==> config.mk <==
export PLATFORM = asap7
export DESIGN_NAME = pipe_hazard_ctrl
export DESIGN_NICKNAME = d
export VERILOG_FILES = /design/src/rtl/pipe_ctrl_pkg.sv /design/src/rtl/fwd_unit.sv /design/src/rtl/pipe_hazard_ctrl.sv
export SDC_FILE = /design/constraint.sdc
export NUM_CORES = 1
export LEC_CHECK = 0
export ABC_AREA = 1
export BUFFER_PORTS_ARGS = -buffer_cell BUFx2_ASAP7_75t_R
export CORE_UTILIZATION = 40
export CORNER = BC
export DETAILED_ROUTE_END_ITERATION = 7
export SLEW_MARGIN = 20
export SYNTH_ARGS = -nofsm -noshare
export SYNTH_HDL_FRONTEND = slang
export SYNTH_SLANG_ARGS = --single-unit
export TNS_END_PERCENT = 30
==> constraint.sdc <==
# times in ps, capacitances in fF
create_clock -name clk -period 350 [get_ports clk]
set_input_delay 52.5 -clock clk [delete_from_list [all_inputs] [get_ports clk]]
set_output_delay 52.5 -clock clk [all_outputs]
set_load 0.5 [all_outputs]
==> src/rtl/pipe_ctrl_pkg.sv <==
// pipe_ctrl_pkg: hazard controller state enum, forward-select encodings, register-0 constant and forward-select helper
package pipe_ctrl_pkg;
  typedef enum logic [1:0] {RUN, LONGOP, HALT} state_t;
  localparam logic [1:0] FWD_RF = 2'b00;
  localparam logic [1:0] FWD_EXMEM = 2'b01;
  localparam logic [1:0] FWD_MEMWB = 2'b10;
  localparam logic [4:0] REG_ZERO = 5'd0;
  function automatic logic [1:0] fwd_sel(
    input logic [4:0] src,
    input logic       mem_we,
    input logic [4:0] mem_dest,
    input logic       wb_we,
    input logic [4:0] wb_dest
  );
    return (mem_we && mem_dest != REG_ZERO && mem_dest == src) ? FWD_EXMEM :
           (wb_we && wb_dest != REG_ZERO && wb_dest == src) ? FWD_MEMWB : FWD_RF;
  endfunction
endpackage

==> src/rtl/fwd_unit.sv <==
// fwd_unit: EX operand forwarding selects; in ex_rs/ex_rt and MEM/WB write ports, out fwd_a/fwd_b (00 regfile, 01 EX/MEM, 10 MEM/WB)
module fwd_unit
  import pipe_ctrl_pkg::*;
(
  input  logic [4:0] ex_rs,
  input  logic [4:0] ex_rt,
  input  logic       mem_reg_write,
  input  logic [4:0] mem_dest,
  input  logic       wb_reg_write,
  input  logic [4:0] wb_dest,
  output logic [1:0] fwd_a,
  output logic [1:0] fwd_b
);
  assign fwd_a = fwd_sel(ex_rs, mem_reg_write, mem_dest, wb_reg_write, wb_dest);
  assign fwd_b = fwd_sel(ex_rt, mem_reg_write, mem_dest, wb_reg_write, wb_dest);
endmodule

==> src/rtl/pipe_hazard_ctrl.sv <==
// pipe_hazard_ctrl: 5-stage pipeline sequencer; in ID/EX/MEM/WB qualifiers, alu_done, resume; out PC/stage enables, flush/bubbles, fwd_a/fwd_b, halted, long_op_err, stall_cnt
module pipe_hazard_ctrl
  import pipe_ctrl_pkg::*;
#(
  parameter int LONG_OP_MAX = 32,
  parameter int STALL_CNT_W = 16
) (
  input  logic                   clk,
  input  logic                   rst_n,
  input  logic                   id_valid,
  input  logic                   id_halt,
  input  logic                   id_jump,
  input  logic [4:0]             id_rs,
  input  logic [4:0]             id_rt,
  input  logic                   id_uses_rs,
  input  logic                   id_uses_rt,
  input  logic                   ex_valid,
  input  logic                   ex_mem_read,
  input  logic                   ex_reg_write,
  input  logic                   ex_long_op,
  input  logic [4:0]             ex_rs,
  input  logic [4:0]             ex_rt,
  input  logic [4:0]             ex_dest,
  input  logic                   ex_branch_taken,
  input  logic                   alu_done,
  input  logic                   mem_reg_write,
  input  logic                   wb_reg_write,
  input  logic [4:0]             mem_dest,
  input  logic [4:0]             wb_dest,
  input  logic                   resume,
  output logic                   pc_en,
  output logic                   ifid_en,
  output logic                   idex_en,
  output logic                   ifid_flush,
  output logic                   idex_bubble,
  output logic                   exmem_bubble,
  output logic [1:0]             fwd_a,
  output logic [1:0]             fwd_b,
  output logic                   halted,
  output logic                   long_op_err,
  output logic [STALL_CNT_W-1:0] stall_cnt
);
  localparam int CW = $clog2(LONG_OP_MAX + 1);
  state_t state;
  logic [CW-1:0] lo_cnt;
  logic [1:0] fa, fb;
  logic load_use, unused_ok;
  assign unused_ok = ex_reg_write;
  fwd_unit u_fwd (
    .ex_rs(ex_rs),
    .ex_rt(ex_rt),
    .mem_reg_write(mem_reg_write),
    .mem_dest(mem_dest),
    .wb_reg_write(wb_reg_write),
    .wb_dest(wb_dest),
    .fwd_a(fa),
    .fwd_b(fb)
  );
  assign fwd_a = rst_n ? fa : FWD_RF;
  assign fwd_b = rst_n ? fb : FWD_RF;
  assign halted = state == HALT;
  assign load_use = ex_valid && ex_mem_read && ex_dest != REG_ZERO && id_valid &&
                    ((id_uses_rs && id_rs == ex_dest) || (id_uses_rt && id_rt == ex_dest));
  always_comb begin
    {pc_en, ifid_en, idex_en, ifid_flush, idex_bubble, exmem_bubble} = 6'b111000;
    if (!rst_n)
      {pc_en, ifid_en, idex_en, ifid_flush, idex_bubble, exmem_bubble} = 6'b000111;
    else if (state == HALT)
      {pc_en, ifid_en, ifid_flush, idex_bubble} = {resume, resume, resume, 1'b1};
    else if (state == LONGOP)
      {pc_en, ifid_en, idex_en, exmem_bubble} = alu_done ? 4'b1110 : 4'b0001;
    else if (ex_branch_taken)
      {ifid_flush, idex_bubble} = 2'b11;
    else if (ex_valid && ex_long_op)
      {pc_en, ifid_en, idex_en, exmem_bubble} = 4'b0001;
    else if (load_use || (id_valid && id_halt))
      {pc_en, ifid_en, idex_bubble} = 3'b001;
    else if (id_valid && id_jump)
      ifid_flush = 1'b1;
  end
  always_ff @(posedge clk) begin
    if (!rst_n) begin
      state <= RUN;
      lo_cnt <= '0;
      long_op_err <= 1'b0;
      stall_cnt <= '0;
    end else begin
      if (!pc_en && state != HALT && !(&stall_cnt)) stall_cnt <= stall_cnt + STALL_CNT_W'(1);
      case (state)
        RUN: begin
          if (!ex_branch_taken && ex_valid && ex_long_op) begin
            state <= LONGOP;
            lo_cnt <= '0;
          end else if (!ex_branch_taken && !load_use && id_valid && id_halt) state <= HALT;
        end
        LONGOP: begin
          if (alu_done) state <= RUN;
          else if (lo_cnt == CW'(LONG_OP_MAX - 1)) begin
            state <= HALT;
            long_op_err <= 1'b1;
          end else lo_cnt <= lo_cnt + CW'(1);
        end
        HALT: begin
          if (resume) begin
            state <= RUN;
            long_op_err <= 1'b0;
          end
        end
        default: state <= RUN;
      endcase
    end
  end
endmodule
==> flow_metrics.py, run 1 <==
metrics = {
    "cts": {
        "tritoncts": "done",
        "cts_sinks": 25,
        "clock_path_buffers": 2,
        "cts_setup_buffers": 0,
        "worstSkewPairLatency_ps": 38,
        "cts_root_buffer": "BUFx2",
        "hold_buffers": 0,
        "h-tree-depth": 1,
        "path_clk_slew_ps": 31,
        "ctsResizeCount": 0,
        "cts_made_buffers": 3,
    },
    "setup_path": {
        "critPathCaptureType": "output pin",
        "critPathLaunchType": "flop",
        "crit_required_ps": 298,
        "critPathKind": "reg2out",
        "r2r_slack_ps": 110,
        "cp_max_fo": 4,
        "arrival_ps": 210,
    },
    "yosys": {
        "synthTopCellsByArea": "DFFHQNx1, XOR2x2, XNOR2x2, OAI21x1, NOR2x1",
        "yosys_warnings": 1,
        "yosys-top-cells-count": "INVx1, NOR2x1, XOR2x2",
        "synth_flop_cell": "DFFHQNx1",
        "syn-instance-count": 293,
        "syn_avg_cell_area_um2": 0.125,
        "yosysMostFrequentCell": "INVx1",
        "synth_top_area_share": 0.198,
        "synthArstFlopShare": 0,
        "yosysUniqueCellTypes": 37,
        "synth-seq-cells": 25,
        "yosysTopAreaCell": "DFFHQNx1",
        "syn_area_um2": 36.8,
        "yosysSeqAreaShare": 0.198,
        "syn_nets": 344,
    },
    "placed_design": {
        "routabilityCongestion": 0.557,
        "dpl.hpwl_um": 582,
        "post-place-cells": 433,
        "io_buffers": 77,
    },
    "sta": {
        "fin_worst_skew_ps": 3.79,
        "post-route-period-util": 0.750,
        "tns_ps": 0,
        "max_clock_freq_mhz": 3810,
        "grt_setup_unrepaired": "no",
        "maxSlewHeadroom": 0.728,
        "hold_viol": 0,
        "drv_slew": 0,
        "setup_violations": 0,
        "finalCriticalPeriod_ps": 262,
        "worstMarginPinSlew_ps": 86.9,
    },
    "floorplan": {
        "rows": 35,
        "ioPinCount": 79,
        "dieArea_um2": 134,
        "die_h_um": 11.6,
        "die_w_um": 11.6,
        "coreArea_um2": 90.3,
        "initial_core_util": 0.407,
    },
    "routing": {
        "wire_per_inst_um": 1.55,
        "drc": 0,
        "route.vias.total": 2547,
        "routed_wl_um": 676,
        "ant_nets": 0,
        "drtIter0Drc": 31,
        "routed_via_density": 5.83,
        "firstDrtPassIters": 3,
    },
    "power": {
        "ir_drop_uv": 1540,
        "powerDensity_nw_per_um2": 6330,
        "leakage_nw": 28.8,
    },
    "layout": {
        "fill_cells": 524,
        "fin_util": 0.486,
        "num_antenna_cells": 0,
        "area_growth_pct": 19.5,
        "drive_gt1_frac": 0.455,
        "nNetsFinal": 419,
        "layout.cells.non_filler": 437,
    },
    "grt": {
        "grt_max_degree": 19,
        "grt_pass1_wl_um": 1130,
        "grt-ovfl-total": 0,
        "grt_pass1_vias": 2670,
        "track_usage": 0.0633,
    },
    "status": {
        "outcome": "finished, final reports clean",
    },
    "run": {
        "max_cap_violations": 0,
    },
    "min_path": {
        "hold_class": "in2reg",
    },
}
==> layout make-up <==
cell class	count	area, um^2	area share
flip-flops and latches	25	7.29	0.166
well taps	70	2.04	0.0465
inverters	45	2.25	0.0511
clock buffers	4	0.292	0.00664
multi-input cells	213	26.1	0.595
repair buffers	80	5.93	0.135
==> registers in the layout, summed over array words and instances (netlist names) <==
name,cells
state,2
stall_cnt,16
long_op_err,1
lo_cnt,6
==> report_power, final <==
part           switching (mW)  total (mW)  internal, mW
registers             0.00437       0.116         0.112
logic                  0.0561       0.112        0.0563
clock network          0.0341      0.0495        0.0154
==> path summary, 6_finish.rpt <==
| check | start | cells past startpoint | to |
|---|---|---|---|
| min | resume | 3 | long_op_err$_SDFFE_PN0P_ |
| min reg2reg | lo_cnt[5]$_SDFFE_PN0P_ | 2 | lo_cnt[5]$_SDFFE_PN0P_ |
| max | state[0]$_SDFFE_PN0P_ | 6 | ifid_en |
| max reg2reg | state[0]$_SDFFE_PN0P_ | 9 | stall_cnt[4]$_SDFFE_PN0P_ |
==> worst max-delay path, cell delays in order (launching register included) <==
cell      delay (ps)
DFFHQNx1          46
INVx1             20
AND3x1            29
INVx1             15
AND2x2            22
AO32x1            25
BUFx2             15
==> routing by layer <==
| layer | global-route usage | vias to the layer above | routed length [um] | share of wire |
|---|---|---|---|---|
| M2 | 0.132 | 1307 | 266 | 0.39 |
| M7 | 0 | - | 0 | 0 |
| M1 | - | 1090 | - | - |
| M3 | 0.122 | 115 | 302 | 0.45 |
| M4 | 0.0324 | 35 | 71 | 0.11 |
| M5 | 0.0246 | 0 | 35 | 0.052 |
| M6 | 0 | 0 | 0 | 0 |
==> metrics by stage <==
| stage | instance area [um^2] | power, mW | setup WS, ps | hold slack [ps] |
|---|---|---|---|---|
| after detailed placement | 43.6 | 0.234 | 86.7 | 43.9 |
| after CTS | 43.9 | 0.281 | 85.9 | 33.2 |
| after floorplan | 36.8 | 0.204 | 135 | 42.0 |
| after global placement | 43.5 | 0.231 | 87.4 | 43.8 |
| after global routing | 43.9 | 0.289 | 77.5 | 32.4 |
| final | 43.9 | 0.278 | 87.6 | 34.1 |
==> cell usage in the layout (no fill, tap or decap), types with 3 or more instances in the layout <==
cell type	n
INVx1	32
XOR2x2	26
OAI21x1	21
NOR3x1	3
OA211x2	3
AND3x1	11
XNOR2x2	16
OR2x2	3
OA21x2	3
XNOR2x1	5
NAND3x1	14
INVx2	12
NOR2x2	3
BUFx2	81
DFFHQNx1	25
NAND2x2	3
AOI21x1	18
AND2x2	8
AO21x1	9
NAND2x1	21
NOR2x1	26
AND4x1	3
==> kinds of logic after synthesis <==
| group | Yosys count | share of synthesized area |
|---|---|---|
| XOR/XNOR | 47 | 0.207 |
| AND/OR/NAND/NOR | 106 | 0.317 |
| AO/OA/AOI/OAI | 60 | 0.186 |
| flip-flops | 25 | 0.198 |
| buffers and inverters | 55 | 0.0912 |
Power figures use the tool's default switching activity.
==> run 2, diff against run 1 <==
- clock period: 350 -> 260 ps (I/O delays scaled with it)
==> run 2 against run 1 <==
Net effect: final cell count rose by 0.23%; global-route usage barely moved; largest cell class unchanged; sequential share of layout area fell by 0.11 points; clock skew rose by 0.64 ps; combinational power rose by 37%; setup slack got worse by 76 ps; sequential cell count did not move; critical endpoint unchanged; register-to-register slack got worse by 83 ps; critical path depth did not move; utilization rose by 0.34 points; cell area rose by 0.70%; sequential power rose by 34%.
==> flow_metrics.py, run 2 (synthesis results as in run 1) <==
metrics = {
    "setup_path": {
        "critPathLaunchType": "flop",
        "r2r_start": "stall_cnt[0]$_SDFFE_PN0P_",
        "r2r_slack_ps": 27,
        "critPathCaptureType": "output pin",
        "reg2reg_depth": 10,
        "crit_required_ps": 221,
        "r2r-end": "stall_cnt[7]$_SDFFE_PN0P_",
        "cp_max_fo": 4,
        "arrival_ps": 210,
        "critPathKind": "reg2out",
    },
    "placed_design": {
        "io_buffers": 77,
        "dpl.hpwl_um": 575,
        "post-place-cells": 434,
        "routabilityCongestion": 0.548,
    },
    "layout": {
        "layout_common_cells": "BUFx2, INVx1, XOR2x2, NOR2x1, DFFHQNx1",
        "final_common_cell": "BUFx2",
        "top_regs": "stall_cnt x16, lo_cnt x6, state x2",
        "nNetsFinal": 420,
        "num_antenna_cells": 0,
        "largest_reg_flops": 16,
        "layout.cells.non_filler": 438,
        "largest-register": "stall_cnt",
        "area_growth_pct": 20.3,
        "fin_util": 0.490,
        "drive_gt1_frac": 0.457,
        "fill_cells": 511,
    },
    "sta": {
        "drv_slew": 0,
        "whs_ps": 20.3,
        "max_clock_freq_mhz": 4020,
        "tns_ps": 0,
        "grt_setup_unrepaired": "no",
        "finalCriticalPeriod_ps": 249,
        "fin_worst_skew_ps": 4.43,
        "worstMarginPinSlew_ps": 62.6,
        "setup_violations": 0,
        "post-route-period-util": 0.957,
        "maxSlewHeadroom": 0.805,
        "hold_viol": 0,
    },
    "power": {
        "power_frac_seq": 0.392,
        "switchingPower_mw": 0.129,
        "intPower_mw": 0.269,
        "ir_drop_uv": 2300,
        "comb_power_share": 0.383,
        "powerDensity_nw_per_um2": 9010,
        "p_clk_frac": 0.225,
        "leakage_nw": 29.1,
        "swShare": 0.325,
    },
    "grt": {
        "track_usage": 0.0634,
        "top_usage_layer": "M2",
        "m3_usage": 0.120,
        "grt_max_degree": 19,
        "grt_pass1_wl_um": 1140,
        "grt-ovfl-total": 0,
        "grt_pass1_vias": 2628,
        "m2_usage": 0.133,
        "grt_util_m4": 0.0363,
    },
    "floorplan": {
        "ioPinCount": 79,
        "die_w_um": 11.6,
        "rows": 35,
        "die_h_um": 11.6,
        "coreArea_um2": 90.3,
        "dieArea_um2": 134,
        "initial_core_util": 0.407,
    },
    "cts": {
        "clock_path_buffers": 2,
        "hold_buffers": 0,
        "cts_setup_buffers": 0,
        "cts_sinks": 25,
        "ctsResizeCount": 0,
        "cts_made_buffers": 3,
        "cts_root_buffer": "BUFx2",
        "worstSkewPairLatency_ps": 39,
        "path_clk_slew_ps": 32,
        "tritoncts": "done",
        "h-tree-depth": 1,
    },
    "routing": {
        "route.vias.total": 2551,
        "drc": 0,
        "ant_nets": 0,
        "drtIter0Drc": 45,
        "wire_per_inst_um": 1.55,
        "firstDrtPassIters": 2,
        "routed_wl_um": 677,
        "routed_via_density": 5.82,
    },
    "status": {
        "outcome": "finished, final reports clean",
    },
    "min_path": {
        "worstHoldStart": "resume",
        "holdPathStages": 3,
        "hold_class": "in2reg",
        "hold_end": "long_op_err$_SDFFE_PN0P_",
    },
    "run": {
        "max_cap_violations": 0,
    },
}
run 2: metrics by stage:
step	worst slack (ps)	area (um^2)	power, mW
floorplan	44.6	36.8	0.275
global placement	32.4	43.8	0.315
detailed placement	30.8	43.8	0.315
CTS	9.65	44.2	0.402
global route	2.44	44.2	0.411
finish	11.2	44.2	0.399
run 2: worst max-delay path, stage by stage, from the launching register on:
cell and delay, ps:
DFFHQNx1 46, INVx1 20, AND3x1 29, INVx1 15, AND2x2 21, AO32x1 25, BUFx2 15
run 2: worst max-delay path by stage:
stage                     slack, ps                          to  cells past startpoint                      start
after global placement           32   stall_cnt[6]$_SDFFE_PN0P_                     11                 ex_dest[4]
after global routing              2                       pc_en                      6      state[0]$_SDFFE_PN0P_
after floorplan                  45  stall_cnt[11]$_SDFFE_PN0P_                     11  stall_cnt[0]$_SDFFE_PN0P_
after CTS                        10                     ifid_en                      6      state[0]$_SDFFE_PN0P_
final                            11                     ifid_en                      6      state[0]$_SDFFE_PN0P_
after detailed placement         31   stall_cnt[6]$_SDFFE_PN0P_                     11                 ex_dest[4]
run 2: layout make-up:
cell class	instances	area (um^2)	area share
Timing Repair Buffer	81	6.08	0.137
Tap cell	70	2.04	0.0461
Multi-Input combinational cell	213	26.1	0.591
Sequential cell	25	7.29	0.165
Inverter	45	2.25	0.0508
Clock buffer	4	0.452	0.0102
run 2: layer usage:
metal,vias up,routed length [um]
M7,-,0
M3,124,303
M2,1302,266
M4,35,75
M6,0,0
M5,0,32
M1,1090,-
run 2: power by group through the flow:
stage          clock network [mW]  logic (mW)  registers, mW
6_report                   0.0898       0.153          0.156
4_1_cts                    0.0916       0.154          0.156
5_1_grt                    0.0948       0.159          0.157
2_1_floorplan                   0       0.115          0.160
3_3_place_gp                    0       0.153          0.162
3_5_place_dp                    0       0.154          0.162
==> run 3, diff against run 2 <==
- ABC_AREA: 1 -> default
- CTS_CLUSTER_SIZE: default -> 28
- PLACE_DENSITY: default -> 0.67
==> run 3 against run 2 <==
Net effect: count of clock-buffer cells in the layout stayed put; wire length shrank 9.9%; clock skew decreased by 0.17 ps; fmax fell by 2.4%; setup slack got worse by 6.0 ps; synthesized cell count decreased by 17%; first-iteration DRC count shrank 11%; cell area shrank 15%; critical path type is now in2out.
==> flow_metrics.py, run 3 <==
metrics = {
    "sta": {
        "setup_violations": 0,
        "max_clock_freq_mhz": 3920,
        "finalCriticalPeriod_ps": 255,
        "worstMarginPinSlew_ps": 47.6,
        "whs_ps": 17.9,
        "post-route-period-util": 0.980,
        "grt_setup_unrepaired": "no",
        "hold_viol": 0,
        "fin_worst_skew_ps": 4.26,
        "drv_slew": 0,
        "maxSlewHeadroom": 0.851,
    },
    "yosys": {
        "synth-seq-cells": 25,
        "synthTopCellsByArea": "DFFHQNx1, XNOR2x2, OR3x1, AND3x1, INVx1",
        "synth_xor_area_frac": 0.165,
        "synthArstFlopShare": 0,
        "synth_simple_gate_area_frac": 0.320,
        "syn_avg_cell_area_um2": 0.120,
        "synth_top_area_share": 0.250,
        "yosysMostFrequentCell": "INVx1",
        "syn-instance-count": 242,
        "yosys.area_share.adder": 0,
        "syn_nets": 293,
        "yosysSeqAreaShare": 0.250,
        "yosysTopAreaCell": "DFFHQNx1",
        "synth_compound_area_frac": 0.193,
        "yosys-top-cells-count": "INVx1, XNOR2x2, DFFHQNx1",
        "yosys_warnings": 1,
        "synth_comb_area_leader": "simple AND/OR/NAND/NOR gates",
        "syn_area_um2": 29.1,
        "synth_flop_cell": "DFFHQNx1",
        "yosysUniqueCellTypes": 29,
    },
    "layout": {
        "largest-register": "stall_cnt",
        "num_antenna_cells": 0,
        "area_growth_pct": 29.1,
        "nNetsFinal": 379,
        "multi_input_area_um2": 19.8,
        "final_area_um2": 37.6,
        "drive_gt1_frac": 0.483,
        "final_common_cell": "BUFx2",
        "layout_common_cells": "BUFx2, INVx1, XNOR2x2, DFFHQNx1, OR3x1",
        "fill_cells": 411,
        "top_regs": "stall_cnt x16, lo_cnt x6, state x2",
        "largest_reg_flops": 16,
        "register_area_um2": 7.29,
    },
    "floorplan": {
        "rows": 31,
        "die_h_um": 10.5,
        "initial_core_util": 0.411,
        "ioPinCount": 79,
        "coreArea_um2": 71.0,
        "die_w_um": 10.5,
        "dieArea_um2": 111,
    },
    "min_path": {
        "hold_class": "in2reg",
        "worstHoldStart": "rst_n",
    },
    "routing": {
        "drc": 0,
        "route.vias.total": 2402,
        "firstDrtPassIters": 3,
        "routed_wl_um": 610,
        "ant_nets": 0,
        "routed_via_density": 6.17,
        "drtIter0Drc": 40,
        "wire_per_inst_um": 1.57,
    },
    "grt": {
        "track_usage": 0.0697,
        "grt_max_degree": 19,
        "grt_pass1_wl_um": 1030,
        "m3_usage": 0.132,
        "grt_util_m4": 0.0283,
        "top_usage_layer": "M2",
        "grt-ovfl-total": 0,
        "grt_pass1_vias": 2452,
        "m2_usage": 0.150,
    },
    "setup_path": {
        "critPathKind": "in2out",
        "path_buf_inv": 2,
        "crit_required_ps": 221,
        "r2r_start": "stall_cnt[2]$_SDFFE_PN0P_",
        "path_cells": "BUFx2 -> XNOR2x2 -> OA211x2 -> AND4x1 -> OA21x2 -> OR2x2 -> AO21x1 -> AND3x1 -> OR3x1 -> BUFx2",
        "crit_top_cell": "BUFx2",
        "critPathLaunchType": "input pin",
        "cp_slowest_cell": "OA211x2",
        "arrival_ps": 216,
        "critPathCaptureType": "output pin",
        "crit_start": "ex_dest[2]",
        "cp_max_fo": 3,
        "cp_top_family": "simple AND/OR/NAND/NOR gates",
        "cpPeakStageDelay_ps": 26,
    },
    "placed_design": {
        "dpl.hpwl_um": 521,
        "dpl_cell_area_um2": 36.9,
        "routabilityCongestion": 0.573,
        "io_buffers": 77,
    },
    "cts": {
        "path_clk_slew_ps": 35,
        "worstSkewPairLatency_ps": 39,
        "clock_path_buffers": 2,
        "hold_buffers": 0,
        "cts_made_buffers": 3,
        "cts_sinks": 25,
        "h-tree-depth": 1,
        "ctsResizeCount": 0,
        "cts_root_buffer": "BUFx2",
        "tritoncts": "done",
        "cts_setup_buffers": 0,
    },
    "run": {
        "max_cap_violations": 0,
    },
    "power": {
        "ir_drop_uv": 4580,
        "leakage_nw": 25.7,
        "powerDensity_nw_per_um2": 10100,
    },
    "status": {
        "outcome": "finished, final reports clean",
    },
}
[run 3: cell count changes after synthesis, sizes merged, moves of 6 or more]
cell | before | now
NAND3 | 16 | 1
NOR2 | 29 | 13
OA211 | 3 | 9
AND3 | 12 | 20
INV | 45 | 31
NAND2 | 24 | 11
OR4 | 2 | 9
OR3 | 0 | 19
XOR2 | 26 | 0
AOI21 | 18 | 5
OAI21 | 21 | 7
XNOR2 | 21 | 30
[run 3: layout make-up]
cell class,instances,share of cell area
Sequential cell,25,0.194
Clock buffer,4,0.0174
Multi-Input combinational cell,177,0.525
Timing Repair Buffer,90,0.179
Inverter,31,0.0360
Tap cell,62,0.0481
[run 3: report_power, final]
part / leakage [nW] / switching, mW / total [mW] / internal [mW]
sequential: 4.11 / 0.00217 / 0.150 / 0.148
clock: 0.587 / 0.0487 / 0.116 / 0.0672
combinational: 21.0 / 0.0504 / 0.115 / 0.0647
total: 25.7 / 0.101 / 0.381 / 0.280
[run 3: through the flow]
stage	instances	util	power, mW	setup slack (ps)	TNS, ps
final	389	0.530	0.381	5.21	0
after global routing	389	0.530	0.393	0.650	0
after CTS	388	0.529	0.383	2.00	0
after detailed placement	384	0.520	0.271	0.0539	0
after global placement	384	0.520	0.271	0.905	0
after floorplan	242	-	0.236	-8.61	-19.2
[run 3: routing by layer]
| metal | up-vias | routed length, um |
|---|---|---|
| M1 | 1014 | - |
| M2 | 1199 | 243 |
| M3 | 141 | 267 |
| M4 | 48 | 54 |
| M5 | 0 | 45 |
| M6 | 0 | 0 |
| M7 | - | 0 |
[run 3: final timing paths]
path / endpoint / cells after the start / slack [ps]
setup / recovery: idex_bubble / 10 / 5
setup reg to reg: stall_cnt[1]$_SDFFE_PN0P_ / 8 / 10
hold / removal: stall_cnt[14]$_SDFFE_PN0P_ / 2 / 18
hold reg to reg: stall_cnt[15]$_SDFFE_PN0P_ / 1 / 40
[run 3: kinds of logic after synthesis]
kind of cell	count (synthesis)
simple gates	99
compound gates	48
buf+inv	40
xor+xnor	30
flops	25
